### src/rtl/pll_lock_sequencer.sv
// pll_lock_sequencer: timed PLL reset, lock qualification, clock-output gating and retry.
// Define PLL_SEQ_AUTORELOCK_EN to restart bring-up on loss of lock in RUN instead of failing.
module pll_lock_sequencer #(
  parameter int         RESET_CYCLES        = 16,
  parameter int         LOCK_STABLE_CYCLES  = 64,
  parameter int         LOCK_TIMEOUT_CYCLES = 4096,
  parameter int         MAX_RETRIES         = 3,
  parameter logic [3:0] CLKOUT_EN_MASK      = 4'b0011
) (
  input  logic       clk,
  input  logic       rst,
  input  logic       enable,
  input  logic       lock_in,
  output logic       pllen,
  output logic       pll_resetn,
  output logic [3:0] clkout_en,
  output logic       ready,
  output logic       fail,
  output logic [1:0] retry_cnt
);

  localparam int RW = $clog2(RESET_CYCLES) + 1;
  localparam int SW = $clog2(LOCK_STABLE_CYCLES) + 1;
  localparam int TW = $clog2(LOCK_TIMEOUT_CYCLES) + 1;

  localparam logic [RW-1:0] RST_LAST = RW'(RESET_CYCLES - 1);
  localparam logic [SW-1:0] STB_DONE = SW'(LOCK_STABLE_CYCLES);
  localparam logic [TW-1:0] TO_LAST  = TW'(LOCK_TIMEOUT_CYCLES - 1);

  // retry_cnt saturates at 3, so a larger retry limit behaves like 3.
  localparam int         MAXR_CLAMP = (MAX_RETRIES > 3) ? 3 : MAX_RETRIES;
  localparam logic [1:0] MAX_R      = 2'(MAXR_CLAMP);

  typedef enum logic [2:0] {
    ST_IDLE,
    ST_RESET,
    ST_WAIT_LOCK,
    ST_STABLE,
    ST_RUN,
    ST_FAIL
  } state_t;

  state_t        state_q, state_d;
  logic          lock_meta_q, lock_meta_d;
  logic          lock_s_q, lock_s_d;
  logic [RW-1:0] rst_cnt_q, rst_cnt_d;
  logic [SW-1:0] stable_cnt_q, stable_cnt_d;
  logic [TW-1:0] timeout_cnt_q, timeout_cnt_d;
  logic [1:0]    retry_cnt_q, retry_cnt_d;

  logic          pllen_q, pllen_d;
  logic          pll_resetn_q, pll_resetn_d;
  logic [3:0]    clkout_en_q, clkout_en_d;
  logic          ready_q, ready_d;
  logic          fail_q, fail_d;

  logic          timeout_hit;
  logic [1:0]    retry_inc;
  logic          retry_exhausted;

  always_comb begin
    lock_meta_d     = lock_in;
    lock_s_d        = lock_meta_q;

    state_d         = state_q;
    rst_cnt_d       = rst_cnt_q;
    stable_cnt_d    = stable_cnt_q;
    timeout_cnt_d   = timeout_cnt_q;
    retry_cnt_d     = retry_cnt_q;

    timeout_hit     = (timeout_cnt_q == TO_LAST);
    retry_inc       = (retry_cnt_q == 2'd3) ? 2'd3 : retry_cnt_q + 2'd1;
    retry_exhausted = (retry_inc >= MAX_R);

    if (!enable) begin
      // retry_cnt is deliberately held so software can read why bring-up stopped.
      state_d = ST_IDLE;
    end else begin
      case (state_q)
        ST_IDLE: begin
          state_d     = ST_RESET;
          rst_cnt_d   = '0;
          retry_cnt_d = '0;
        end

        ST_RESET: begin
          if (rst_cnt_q == RST_LAST) begin
            state_d       = ST_WAIT_LOCK;
            timeout_cnt_d = '0;
            stable_cnt_d  = '0;
          end else begin
            rst_cnt_d = rst_cnt_q + RW'(1);
          end
        end

        ST_WAIT_LOCK: begin
          timeout_cnt_d = timeout_hit ? timeout_cnt_q : timeout_cnt_q + TW'(1);
          if (timeout_hit) begin
            retry_cnt_d = retry_inc;
            rst_cnt_d   = '0;
            state_d     = retry_exhausted ? ST_FAIL : ST_RESET;
          end else if (lock_s_q) begin
            state_d      = ST_STABLE;
            stable_cnt_d = SW'(1);
          end
        end

        ST_STABLE: begin
          timeout_cnt_d = timeout_hit ? timeout_cnt_q : timeout_cnt_q + TW'(1);
          // A completed stability window beats a simultaneous timeout.
          if (stable_cnt_q >= STB_DONE) begin
            state_d = ST_RUN;
          end else if (timeout_hit) begin
            retry_cnt_d = retry_inc;
            rst_cnt_d   = '0;
            state_d     = retry_exhausted ? ST_FAIL : ST_RESET;
          end else if (lock_s_q) begin
            stable_cnt_d = stable_cnt_q + SW'(1);
          end else begin
            state_d      = ST_WAIT_LOCK;
            stable_cnt_d = '0;
          end
        end

        ST_RUN: begin
          if (!lock_s_q) begin
`ifdef PLL_SEQ_AUTORELOCK_EN
            state_d     = ST_RESET;
            rst_cnt_d   = '0;
            retry_cnt_d = '0;
`else
            state_d     = ST_FAIL;
`endif
          end
        end

        ST_FAIL: begin
          state_d = ST_FAIL;
        end

        default: begin
          state_d = ST_IDLE;
        end
      endcase
    end
  end

  // Outputs decode the next state so they change on the same edge as the state.
  always_comb begin
    pllen_d      = 1'b0;
    pll_resetn_d = 1'b0;
    clkout_en_d  = 4'b0000;
    ready_d      = 1'b0;
    fail_d       = 1'b0;
    case (state_d)
      ST_RESET: begin
        pllen_d = 1'b1;
      end
      ST_WAIT_LOCK, ST_STABLE: begin
        pllen_d      = 1'b1;
        pll_resetn_d = 1'b1;
      end
      ST_RUN: begin
        pllen_d      = 1'b1;
        pll_resetn_d = 1'b1;
        clkout_en_d  = CLKOUT_EN_MASK;
        ready_d      = 1'b1;
      end
      ST_FAIL: begin
        fail_d = 1'b1;
      end
      default: begin
        pllen_d = 1'b0;
      end
    endcase
  end

  always_ff @(posedge clk) begin
    if (rst) begin
      state_q       <= ST_IDLE;
      lock_meta_q   <= 1'b0;
      lock_s_q      <= 1'b0;
      rst_cnt_q     <= '0;
      stable_cnt_q  <= '0;
      timeout_cnt_q <= '0;
      retry_cnt_q   <= '0;
      pllen_q       <= 1'b0;
      pll_resetn_q  <= 1'b0;
      clkout_en_q   <= 4'b0000;
      ready_q       <= 1'b0;
      fail_q        <= 1'b0;
    end else begin
      state_q       <= state_d;
      lock_meta_q   <= lock_meta_d;
      lock_s_q      <= lock_s_d;
      rst_cnt_q     <= rst_cnt_d;
      stable_cnt_q  <= stable_cnt_d;
      timeout_cnt_q <= timeout_cnt_d;
      retry_cnt_q   <= retry_cnt_d;
      pllen_q       <= pllen_d;
      pll_resetn_q  <= pll_resetn_d;
      clkout_en_q   <= clkout_en_d;
      ready_q       <= ready_d;
      fail_q        <= fail_d;
    end
  end

  assign pllen      = pllen_q;
  assign pll_resetn = pll_resetn_q;
  assign clkout_en  = clkout_en_q;
  assign ready      = ready_q;
  assign fail       = fail_q;
  assign retry_cnt  = retry_cnt_q;

endmodule

### config.mk
export PLATFORM = ihp-sg13g2
export DESIGN_NAME = pll_lock_sequencer
export DESIGN_NICKNAME = d
export VERILOG_FILES = /design/src/rtl/pll_lock_sequencer.sv
export SDC_FILE = /design/constraint.sdc
export NUM_CORES = 1
export LEC_CHECK = 0
export BUFFER_PORTS_ARGS = -buffer_cell sg13g2_buf_2
export CORE_MARGIN = 20
export CORE_UTILIZATION = 35
export DETAILED_ROUTE_END_ITERATION = 8
export HOLD_SLACK_MARGIN = 0.1
export PLACE_DENSITY = 0.5
export SYNTH_ARGS = -nofsm -noshare
export SYNTH_HDL_FRONTEND = slang
export SYNTH_SLANG_ARGS = --single-unit
### constraint.sdc
create_clock -name clk -period 1.63 [get_ports clk]
set_clock_uncertainty 0.15 [all_clocks]
set_input_delay 0.2445 -clock clk [delete_from_list [all_inputs] [get_ports clk]]
set_output_delay 0.2445 -clock clk [all_outputs]
set_load 0.005 [all_outputs]
==> results of run 1 <==
-- area by class of cell --
cell class | instances | area [um^2] | area share, %
Clock buffer | 9 | 130.6 | 3.133
Clock inverter | 4 | 21.77 | 0.5222
Inverter | 16 | 87.09 | 2.089
Multi-Input combinational cell | 158 | 1595 | 38.25
Sequential cell | 36 | 1764 | 42.30
Tie cell | 38 | 275.8 | 6.614
Timing Repair Buffer | 35 | 295.7 | 7.093
-- cells in the mapped netlist (all sizes together), types with 9 or more instances --
cell type / number / share of area (%)
o21ai: 12 / 3.1
nand2: 14 / 2.9
nor3: 11 / 3.4
nand3: 11 / 2.8
nor2: 21 / 4.4
buf: 12 / 3.2
a21oi: 21 / 5.3
dfrbpq: 36 / 50
nand2b: 11 / 2.8
nor4: 9 / 3.4
inv: 16 / 2.4
-- state kept, by name (all words and copies together), names as in the netlist --
| register | cells |
|---|---|
| stable_cnt_q | 7 |
| clkout_en | 1 |
| rst_cnt_q | 5 |
| pll_resetn | 1 |
| pllen | 1 |
| timeout_cnt_q | 13 |
| state_q | 3 |
| lock_s_q | 1 |
| lock_meta_q | 1 |
| retry_cnt | 2 |
| fail | 1 |
-- metrics by stage --
step	hold WS, ns	area [um^2]	cells	power (mW)	utilization (%)
floorplan	0.09636	3823	260	1.246	-
global placement	0.1020	3952	278	1.260	41.68
detailed placement	0.1011	3952	278	1.260	41.68
CTS	0.1087	4137	293	1.686	43.64
global route	0.1226	4169	296	1.726	43.98
finish	0.1102	4169	296	1.667	43.98
-- path summary, 6_finish.rpt --
check	start	to	slack, ns	depth (start not counted)
setup reg to reg	rst_cnt_q[1]	timeout_cnt_q[8]	0.12	7
hold / removal	lock_meta_q	lock_s_q	0.11	1
hold reg to reg	lock_meta_q	lock_s_q	0.11	1
setup / recovery	rst_cnt_q[1]	timeout_cnt_q[8]	0.12	7
-- logic make-up after synthesis --
group / share of synthesized area [%]
flops: 49.52
buf+inv: 5.604
simple gates: 28.58
other cells: 0.4075
mux: 0.5094
xor+xnor: 2.853
compound gates: 12.53
-- where the power goes --
part / switching [mW] / internal [mW]
Combinational: 0.0330 / 0.0162
Clock: 0.209 / 0.209
Sequential: 0.00173 / 1.20
-- critical path, cell delays in order (launching register included) --
cell,delay [ns]
dfrbpq_1,0.21
nand4_1,0.17
nor3_2,0.16
o21ai_1,0.15
buf_1,0.16
nor4_1,0.21
xnor2_1,0.13
nor2_1,0.05
-- metal layers --
metal   wire length [um]  vias to the layer above  part of all wire (%)
Metal5                 0                        -                     0
Metal2              2935                      730                    51
Metal3              2726                        9                    48
Metal1                 -                      911                     -
Metal4                59                        0                   1.0
-- timing repair --
action | 4_1_cts | 5_1_grt
endpoints found under the hold margin | 3 | 0
setup buffers | 0 | 3
endpoints found under the setup margin | 0 | 16
hold buffers | 2 | 0
resized for setup | 0 | 1
==> flow_metrics.env, run 1 <==
export IMPL_status="completed"
export IMPL_grt_pass1_wl_mm=9.403
export IMPL_hold_viol_final=0
export IMPL_n_fill_cell=592
export IMPL_vdd_ir_drop_max_mv=2.110
export IMPL_yosys_warnings=1
export IMPL_place_ws_ns=0.09392
export IMPL_netlist_instances=224
export IMPL_most_common_layout_cells="36 x dfrbpq_1, 36 x tiehi, 21 x a21oi_1"
export IMPL_drt_wl_total_mm=5.721
export IMPL_max_freq_mhz=662.5
export IMPL_ys_seq_elements=36
export IMPL_drt_pass1_iterations=4
export IMPL_num_vias=1650
export IMPL_rows=25
export IMPL_drive_above_1_share_pct=10.81
export IMPL_place_congestion=0.4761
export IMPL_portBuffers=11
export IMPL_grt_max_degree=9
export IMPL_grt_remaining_overflow=0
export IMPL_syn_avg_cell_area_um2=15.90
export IMPL_drv_fanout=0
export IMPL_power_density_nw_per_um2=399.9
export IMPL_diodes=0
export IMPL_period_share_pct=92.60
export IMPL_fin_crit_ns=1.509
export IMPL_wl_per_cell_um=19.33
export IMPL_groute_usage_overall_pct=4.214
export IMPL_synthToLayoutAreaGrowth_pct=17.07
export IMPL_cp_required_ns=1.59
export IMPL_drt_iter0_drc=64
export IMPL_htree_levels=3
export IMPL_tightest_slew_ns=0.2768
export IMPL_first_global_vias=1685
export IMPL_postRouteAntennaNets=0
export IMPL_ys_seq_area_share_pct=49.52
export IMPL_cts_root_buffer="buf_4"
export IMPL_slew_viol_final=0
export IMPL_dp_hpwl_mm=4.398
export IMPL_antenna_found_initial=0
export IMPL_clk_latency_ns=0.23
export IMPL_coreArea_um2=9480
export IMPL_cts_sinks=36
export IMPL_synth_cell_types=36
export IMPL_tns_ns=0
export IMPL_end_kind="flip-flop"
export IMPL_cts_tree="done"
export IMPL_worstHoldPathType="reg -> reg"
export IMPL_drc=0
export IMPL_arrival_ns=1.47
export IMPL_top_usage_layer="Metal2"
export IMPL_die_x_um=140.9
export IMPL_io_pins=14
export IMPL_dieArea_um2=19850
export IMPL_final_nets=298
export IMPL_netlist_area_um2=3562
export IMPL_viasPerCell=5.574
export IMPL_leakagePower_nw=340.4
export IMPL_ys_flop_type="dfrbpq_1"
export IMPL_initial_utilization_pct=37.57
export IMPL_setup_viol=0
export IMPL_cts_made_buffers=9
export IMPL_drv_cap=0
export IMPL_critPathKind="reg -> reg"
export IMPL_tapCellCount=0
export IMPL_setup_ws_ns=0.1206
export IMPL_cts_path_max_buffers=2
export IMPL_grtUsagemetal4_pct=0
export IMPL_clk_pin_slew_ns=0.04
export IMPL_timing_slew_headroom_pct=88.96
export IMPL_fp_dieH_um=140.9
export IMPL_start_kind="flip-flop"
export IMPL_cp_max_fo=6
export IMPL_metal2_usage_pct=10.26
export IMPL_grt_util_metal3_pct=6.992
No activity file was read; power rests on OpenSTA's default activity.
==> run 2: changes to the inputs <==
--- a/config.mk
+++ b/config.mk
@@ -11,6 +11,7 @@
 export DETAILED_ROUTE_END_ITERATION = 8
 export HOLD_SLACK_MARGIN = 0.1
 export PLACE_DENSITY = 0.5
+export SETUP_SLACK_MARGIN = 0.4
 export SYNTH_ARGS = -nofsm -noshare
 export SYNTH_HDL_FRONTEND = slang
 export SYNTH_SLANG_ARGS = --single-unit
==> run 2 against run 1 <==
Combinational power grew 14%. Non-clock buffer count is 43 higher. Critical path depth rose by 3. Register-to-register slack gained 0.02 ns. Total power rose by 1.3%. Clock-buffer cell count increased by 1. First-iteration DRC count increased by 84%. Sequential power about the same. Clock power is 3% higher. Critical path type unchanged.
==> flow_metrics.env, run 2 (synthesized netlist as in run 1, its figures left out) <==
export IMPL_status="completed"
export IMPL_die_x_um=140.9
export IMPL_critPathKind="reg -> reg"
export IMPL_power_internal_mw=1.436
export IMPL_regMostFlops="timeout_cnt_q"
export IMPL_first_global_vias=1794
export IMPL_tapCellCount=0
export IMPL_io_pins=14
export IMPL_drt_pass1_iterations=4
export IMPL_max_stage_delay_ns=0.26
export IMPL_tns_ns=0
export IMPL_antenna_found_initial=0
export IMPL_largestRegisters="timeout_cnt_q (13), stable_cnt_q (7), rst_cnt_q (5)"
export IMPL_clk_latency_ns=0.23
export IMPL_htree_levels=3
export IMPL_final_nets=341
export IMPL_drc=0
export IMPL_cts_tree="done"
export IMPL_end_kind="flip-flop"
export IMPL_grt_pass1_wl_mm=10.42
export IMPL_timing_slew_headroom_pct=90.13
export IMPL_netSwitchingFraction_pct=14.95
export IMPL_slew_viol_final=0
export IMPL_clkPwrFrac_pct=25.5
export IMPL_drv_fanout=0
export IMPL_worstHoldPathType="reg -> reg"
export IMPL_arrival_ns=1.44
export IMPL_grt_max_degree=9
export IMPL_drt_iter0_drc=118
export IMPL_worst_path_stages=10
export IMPL_cp_max_fo=7
export IMPL_cts_path_max_buffers=2
export IMPL_grt_setup_unrepaired="yes"
export IMPL_diodes=0
export IMPL_fin_crit_ns=1.492
export IMPL_postRouteAntennaNets=0
export IMPL_wl_per_cell_um=19.62
export IMPL_cts_made_buffers=9
export IMPL_start_kind="flip-flop"
export IMPL_leakagePower_nw=309.1
export IMPL_power_density_nw_per_um2=358.8
export IMPL_path_cells="nand4_1 -> buf_1 -> or4_1 -> nor2_2 -> buf_2 -> buf_8 -> nor3_2 -> buf_2 -> nand4_1 -> a21oi_1"
export IMPL_min_path_cells=1
export IMPL_most_common_layout_cells="51 x buf_1, 36 x tiehi, 23 x dfrbpq_1, 23 x buf_2, 20 x inv_1"
export IMPL_coreArea_um2=9480
export IMPL_drive_above_1_share_pct=23.53
export IMPL_groute_usage_overall_pct=4.670
export IMPL_synthToLayoutAreaGrowth_pct=32.14
export IMPL_portBuffers=11
export IMPL_r2r_cells=10
export IMPL_crit_buf_inv=4
export IMPL_place_congestion=0.4688
export IMPL_hold_viol_final=0
export IMPL_dp_hpwl_mm=4.445
export IMPL_vdd_ir_drop_max_mv=2.723
export IMPL_max_freq_mhz=670.1
export IMPL_power_frac_seq_pct=71.1
export IMPL_drt_wl_total_mm=6.672
export IMPL_hold_slack_ns=0.1282
export IMPL_setup_viol=0
export IMPL_largest_reg_flops=13
export IMPL_drv_cap=0
export IMPL_slowest_stage="or4_1"
export IMPL_initial_utilization_pct=37.57
export IMPL_num_vias=1832
export IMPL_viasPerCell=5.388
export IMPL_period_share_pct=91.56
export IMPL_pwr_share_comb_pct=3.3
export IMPL_n_fill_cell=589
export IMPL_grt_remaining_overflow=0
export IMPL_seq_area_um2=1787
export IMPL_crit_family="simple AND/OR/NAND/NOR gates"
export IMPL_cts_sinks=36
export IMPL_switchingPower_mw=0.2525
export IMPL_cts_root_buffer="buf_4"
export IMPL_layout_commonest_cell="buf_1"
export IMPL_cp_required_ns=1.58
export IMPL_fp_dieH_um=140.9
export IMPL_rows=25
export IMPL_tightest_slew_ns=0.2476
export IMPL_dieArea_um2=19850
export IMPL_multiInputGateArea_um2=1729
export IMPL_clk_pin_slew_ns=0.04
-- run 2: power groups by stage --
stage,clock (mW),sequential [mW],combinational [mW]
floorplan,0,1.22,0.0319
global placement,0,1.22,0.0454
detailed placement,0,1.22,0.0452
CTS,0.446,1.20,0.0548
global route,0.481,1.20,0.0638
finish,0.431,1.20,0.0561
-- run 2: timing repair --
action,CTS,global route
hold endpoints to repair,4,0
resized for setup,30,10
endpoints found under the setup margin,33,34
pin swaps,35,30
hold buffers,3,0
setup buffers,35,16
-- run 2: final cells by class --
cell class | instances | share of cell area [%]
clock buffers | 10 | 2.930
inverters | 16 | 1.850
repair buffers | 78 | 14.19
multi-input cells | 158 | 36.74
clock inverters | 4 | 0.4626
flip-flops and latches | 36 | 37.97
tie cells | 38 | 5.860
-- run 2: routing by layer --
layer   up-vias  part of all wire, %  routed length (um)  global-route usage, %
Metal1      997                    -                   -                      -
Metal2      808                   55                3673                  11.63
Metal3       27                   43                2891                  7.546
Metal4        0                  1.6                 107                      0
Metal5        -                    0                   0                      0
-- run 2: through the flow --
stage               cells  utilization (%)  area [um^2]  power, mW  setup WS, ns
finish                340            49.65         4707      1.689        0.1376
global route          340            49.65         4707      1.744       0.05901
CTS                   324            48.11         4561      1.701        0.1749
detailed placement    272            41.55         3939      1.261       0.08073
global placement      272            41.55         3939      1.261        0.1147
floorplan             260                -         3868      1.248        0.3044
-- run 2: worst paths after layout --
path	startpoint	endpoint	slack [ns]
max	timeout_cnt_q[9]	timeout_cnt_q[2]	0.14
min	lock_meta_q	lock_s_q	0.13
max reg2reg	timeout_cnt_q[9]	timeout_cnt_q[2]	0.14
min reg2reg	lock_meta_q	lock_s_q	0.13
==> run 3: changes to the inputs <==
--- a/config.mk
+++ b/config.mk
@@ -8,6 +8,7 @@
 export BUFFER_PORTS_ARGS = -buffer_cell sg13g2_buf_2
 export CORE_MARGIN = 20
 export CORE_UTILIZATION = 35
+export CTS_CLUSTER_SIZE = 6
 export DETAILED_ROUTE_END_ITERATION = 8
 export HOLD_SLACK_MARGIN = 0.1
 export PLACE_DENSITY = 0.5
==> constraint.sdc (replaced) <==
create_clock -name clk -period 1.6 [get_ports clk]
set_clock_uncertainty 0.15 [all_clocks]
set_input_delay 0.24 -clock clk [delete_from_list [all_inputs] [get_ports clk]]
set_output_delay 0.24 -clock clk [all_outputs]
set_load 0.005 [all_outputs]
==> run 3 against run 2 <==
Routed wire length down 3.9%. Combinational power down 6.6%. Sequential cell count unchanged. Maximum frequency up 1.9%. Sequential share of layout area down 0.15 points. Global-route usage up 0.056 points. Cell area up 0.19%. Clock-buffer cell count up 2. Total power up 2.6%. Largest power group unchanged.
==> flow_metrics.env, run 3 (synthesized netlist as in run 1, its figures left out) <==
export IMPL_status="completed"
export IMPL_cpMostUsedCell="nor3_2"
export IMPL_power_density_nw_per_um2=367.3
export IMPL_grt_max_degree=9
export IMPL_layout_commonest_cell="tiehi"
export IMPL_grt_remaining_overflow=0
export IMPL_rows=25
export IMPL_viasPerCell=5.358
export IMPL_drt_pass1_iterations=4
export IMPL_dp_hpwl_mm=4.397
export IMPL_start_kind="flip-flop"
export IMPL_tns_ns=0
export IMPL_die_x_um=140.9
export IMPL_clk_pin_slew_ns=0.04
export IMPL_leakagePower_nw=312.6
export IMPL_timing_slew_headroom_pct=87.01
export IMPL_first_global_vias=1773
export IMPL_tightest_slew_ns=0.3257
export IMPL_max_freq_mhz=683.1
export IMPL_end_kind="flip-flop"
export IMPL_fin_crit_ns=1.464
export IMPL_arrival_ns=1.42
export IMPL_diodes=0
export IMPL_synthToLayoutAreaGrowth_pct=32.40
export IMPL_setup_ws_ns=0.1360
export IMPL_slowest_stage="a21o_2"
export IMPL_clk_latency_ns=0.23
export IMPL_portBuffers=11
export IMPL_cp_max_fo=6
export IMPL_htree_levels=3
export IMPL_critPathKind="reg -> reg"
export IMPL_p_total_mw=1.732
export IMPL_slew_viol_final=0
export IMPL_drv_cap=0
export IMPL_drc=0
export IMPL_vdd_ir_drop_max_mv=3.733
export IMPL_cp_required_ns=1.56
export IMPL_worstHoldPathType="reg -> reg"
export IMPL_num_vias=1736
export IMPL_max_stage_delay_ns=0.22
export IMPL_dieArea_um2=19850
export IMPL_drive_above_1_share_pct=25.00
export IMPL_crit_family="simple AND/OR/NAND/NOR gates"
export IMPL_cts_root_buffer="buf_4"
export IMPL_coreArea_um2=9480
export IMPL_antenna_found_initial=0
export IMPL_place_congestion=0.4713
export IMPL_drv_fanout=0
export IMPL_period_share_pct=91.50
export IMPL_place_ws_ns=0.07923
export IMPL_tapCellCount=0
export IMPL_setup_viol=0
export IMPL_cts_sinks=36
export IMPL_fp_dieH_um=140.9
export IMPL_groute_usage_overall_pct=4.727
export IMPL_cts_made_buffers=9
export IMPL_io_pins=14
export IMPL_regMostFlops="timeout_cnt_q"
export IMPL_wl_per_cell_um=19.79
export IMPL_cts_path_max_buffers=2
export IMPL_crit_buf_inv=2
export IMPL_postRouteAntennaNets=0
export IMPL_grt_pass1_wl_mm=10.35
export IMPL_path_cells="nand4_1 -> buf_2 -> nor3_2 -> o21ai_1 -> buf_4 -> nor3_2 -> a21o_2 -> nor2_2"
export IMPL_hold_viol_final=0
export IMPL_cts_tree="done"
export IMPL_drt_iter0_drc=131
export IMPL_most_common_layout_cells="36 x tiehi, 35 x buf_1, 25 x dfrbpq_1, 20 x inv_1, 18 x buf_2"
export IMPL_final_nets=323
export IMPL_drt_wl_total_mm=6.413
export IMPL_largestRegisters="timeout_cnt_q (13), stable_cnt_q (7), rst_cnt_q (5)"
export IMPL_initial_utilization_pct=37.57
export IMPL_largest_reg_flops=13
export IMPL_grt_setup_unrepaired="yes"
==> run 3: cell count changes in the layout (fill, tap and decap cells not counted), sizes merged <==
cell         before  now
buf              85   71
dlygate4sd3       3    1
==> run 3: power by group <==
| part | switching [mW] | internal, mW |
|---|---|---|
| clock network | 0.220 | 0.234 |
| registers | 0.00265 | 1.22 |
| logic | 0.0350 | 0.0173 |
==> run 3: layout make-up <==
class | instances | area, um^2
clock buffer | 12 | 152.4
inverter | 16 | 87.09
multi-input combinational | 158 | 1736
fill | 591 | 4765
clock inverter | 4 | 21.77
tie | 38 | 275.8
timing repair buffer | 60 | 658.6
sequential | 36 | 1784
==> run 3: repair_timing <==
action | CTS | global route
setup buffers | 27 | 5
resized for setup | 16 | 23
pin swaps | 33 | 26
endpoints found under the setup margin | 33 | 34
hold endpoints to repair | 1 | 0
hold buffers | 1 | 0
==> run 3: path summary, 6_finish.rpt <==
path | startpoint | endpoint | depth (start not counted) | slack [ns]
setup / recovery | rst_cnt_q[2] | stable_cnt_q[5] | 8 | 0.14
hold / removal | lock_meta_q | lock_s_q | 1 | 0.11
setup reg to reg | rst_cnt_q[2] | stable_cnt_q[5] | 8 | 0.14
hold reg to reg | lock_meta_q | lock_s_q | 1 | 0.11
==> run 3: metrics by stage <==
step | util [%] | hold slack (ns) | area (um^2) | instances
floorplan | - | 0.09636 | 3868 | 260
CTS | 47.73 | 0.1101 | 4525 | 319
detailed placement | 42.16 | 0.09776 | 3997 | 275
global placement | 42.16 | 0.09705 | 3997 | 275
global route | 49.74 | 0.1176 | 4716 | 324
finish | 49.74 | 0.1106 | 4716 | 324
==> run 3: per-layer routing <==
| metal | vias to the layer above | track usage, % | routed length (um) |
|---|---|---|---|
| Metal5 | - | 0 | 0 |
| Metal1 | 967 | - | - |
| Metal4 | 0 | 0 | 131 |
| Metal2 | 742 | 11.89 | 3497 |
| Metal3 | 27 | 7.546 | 2784 |
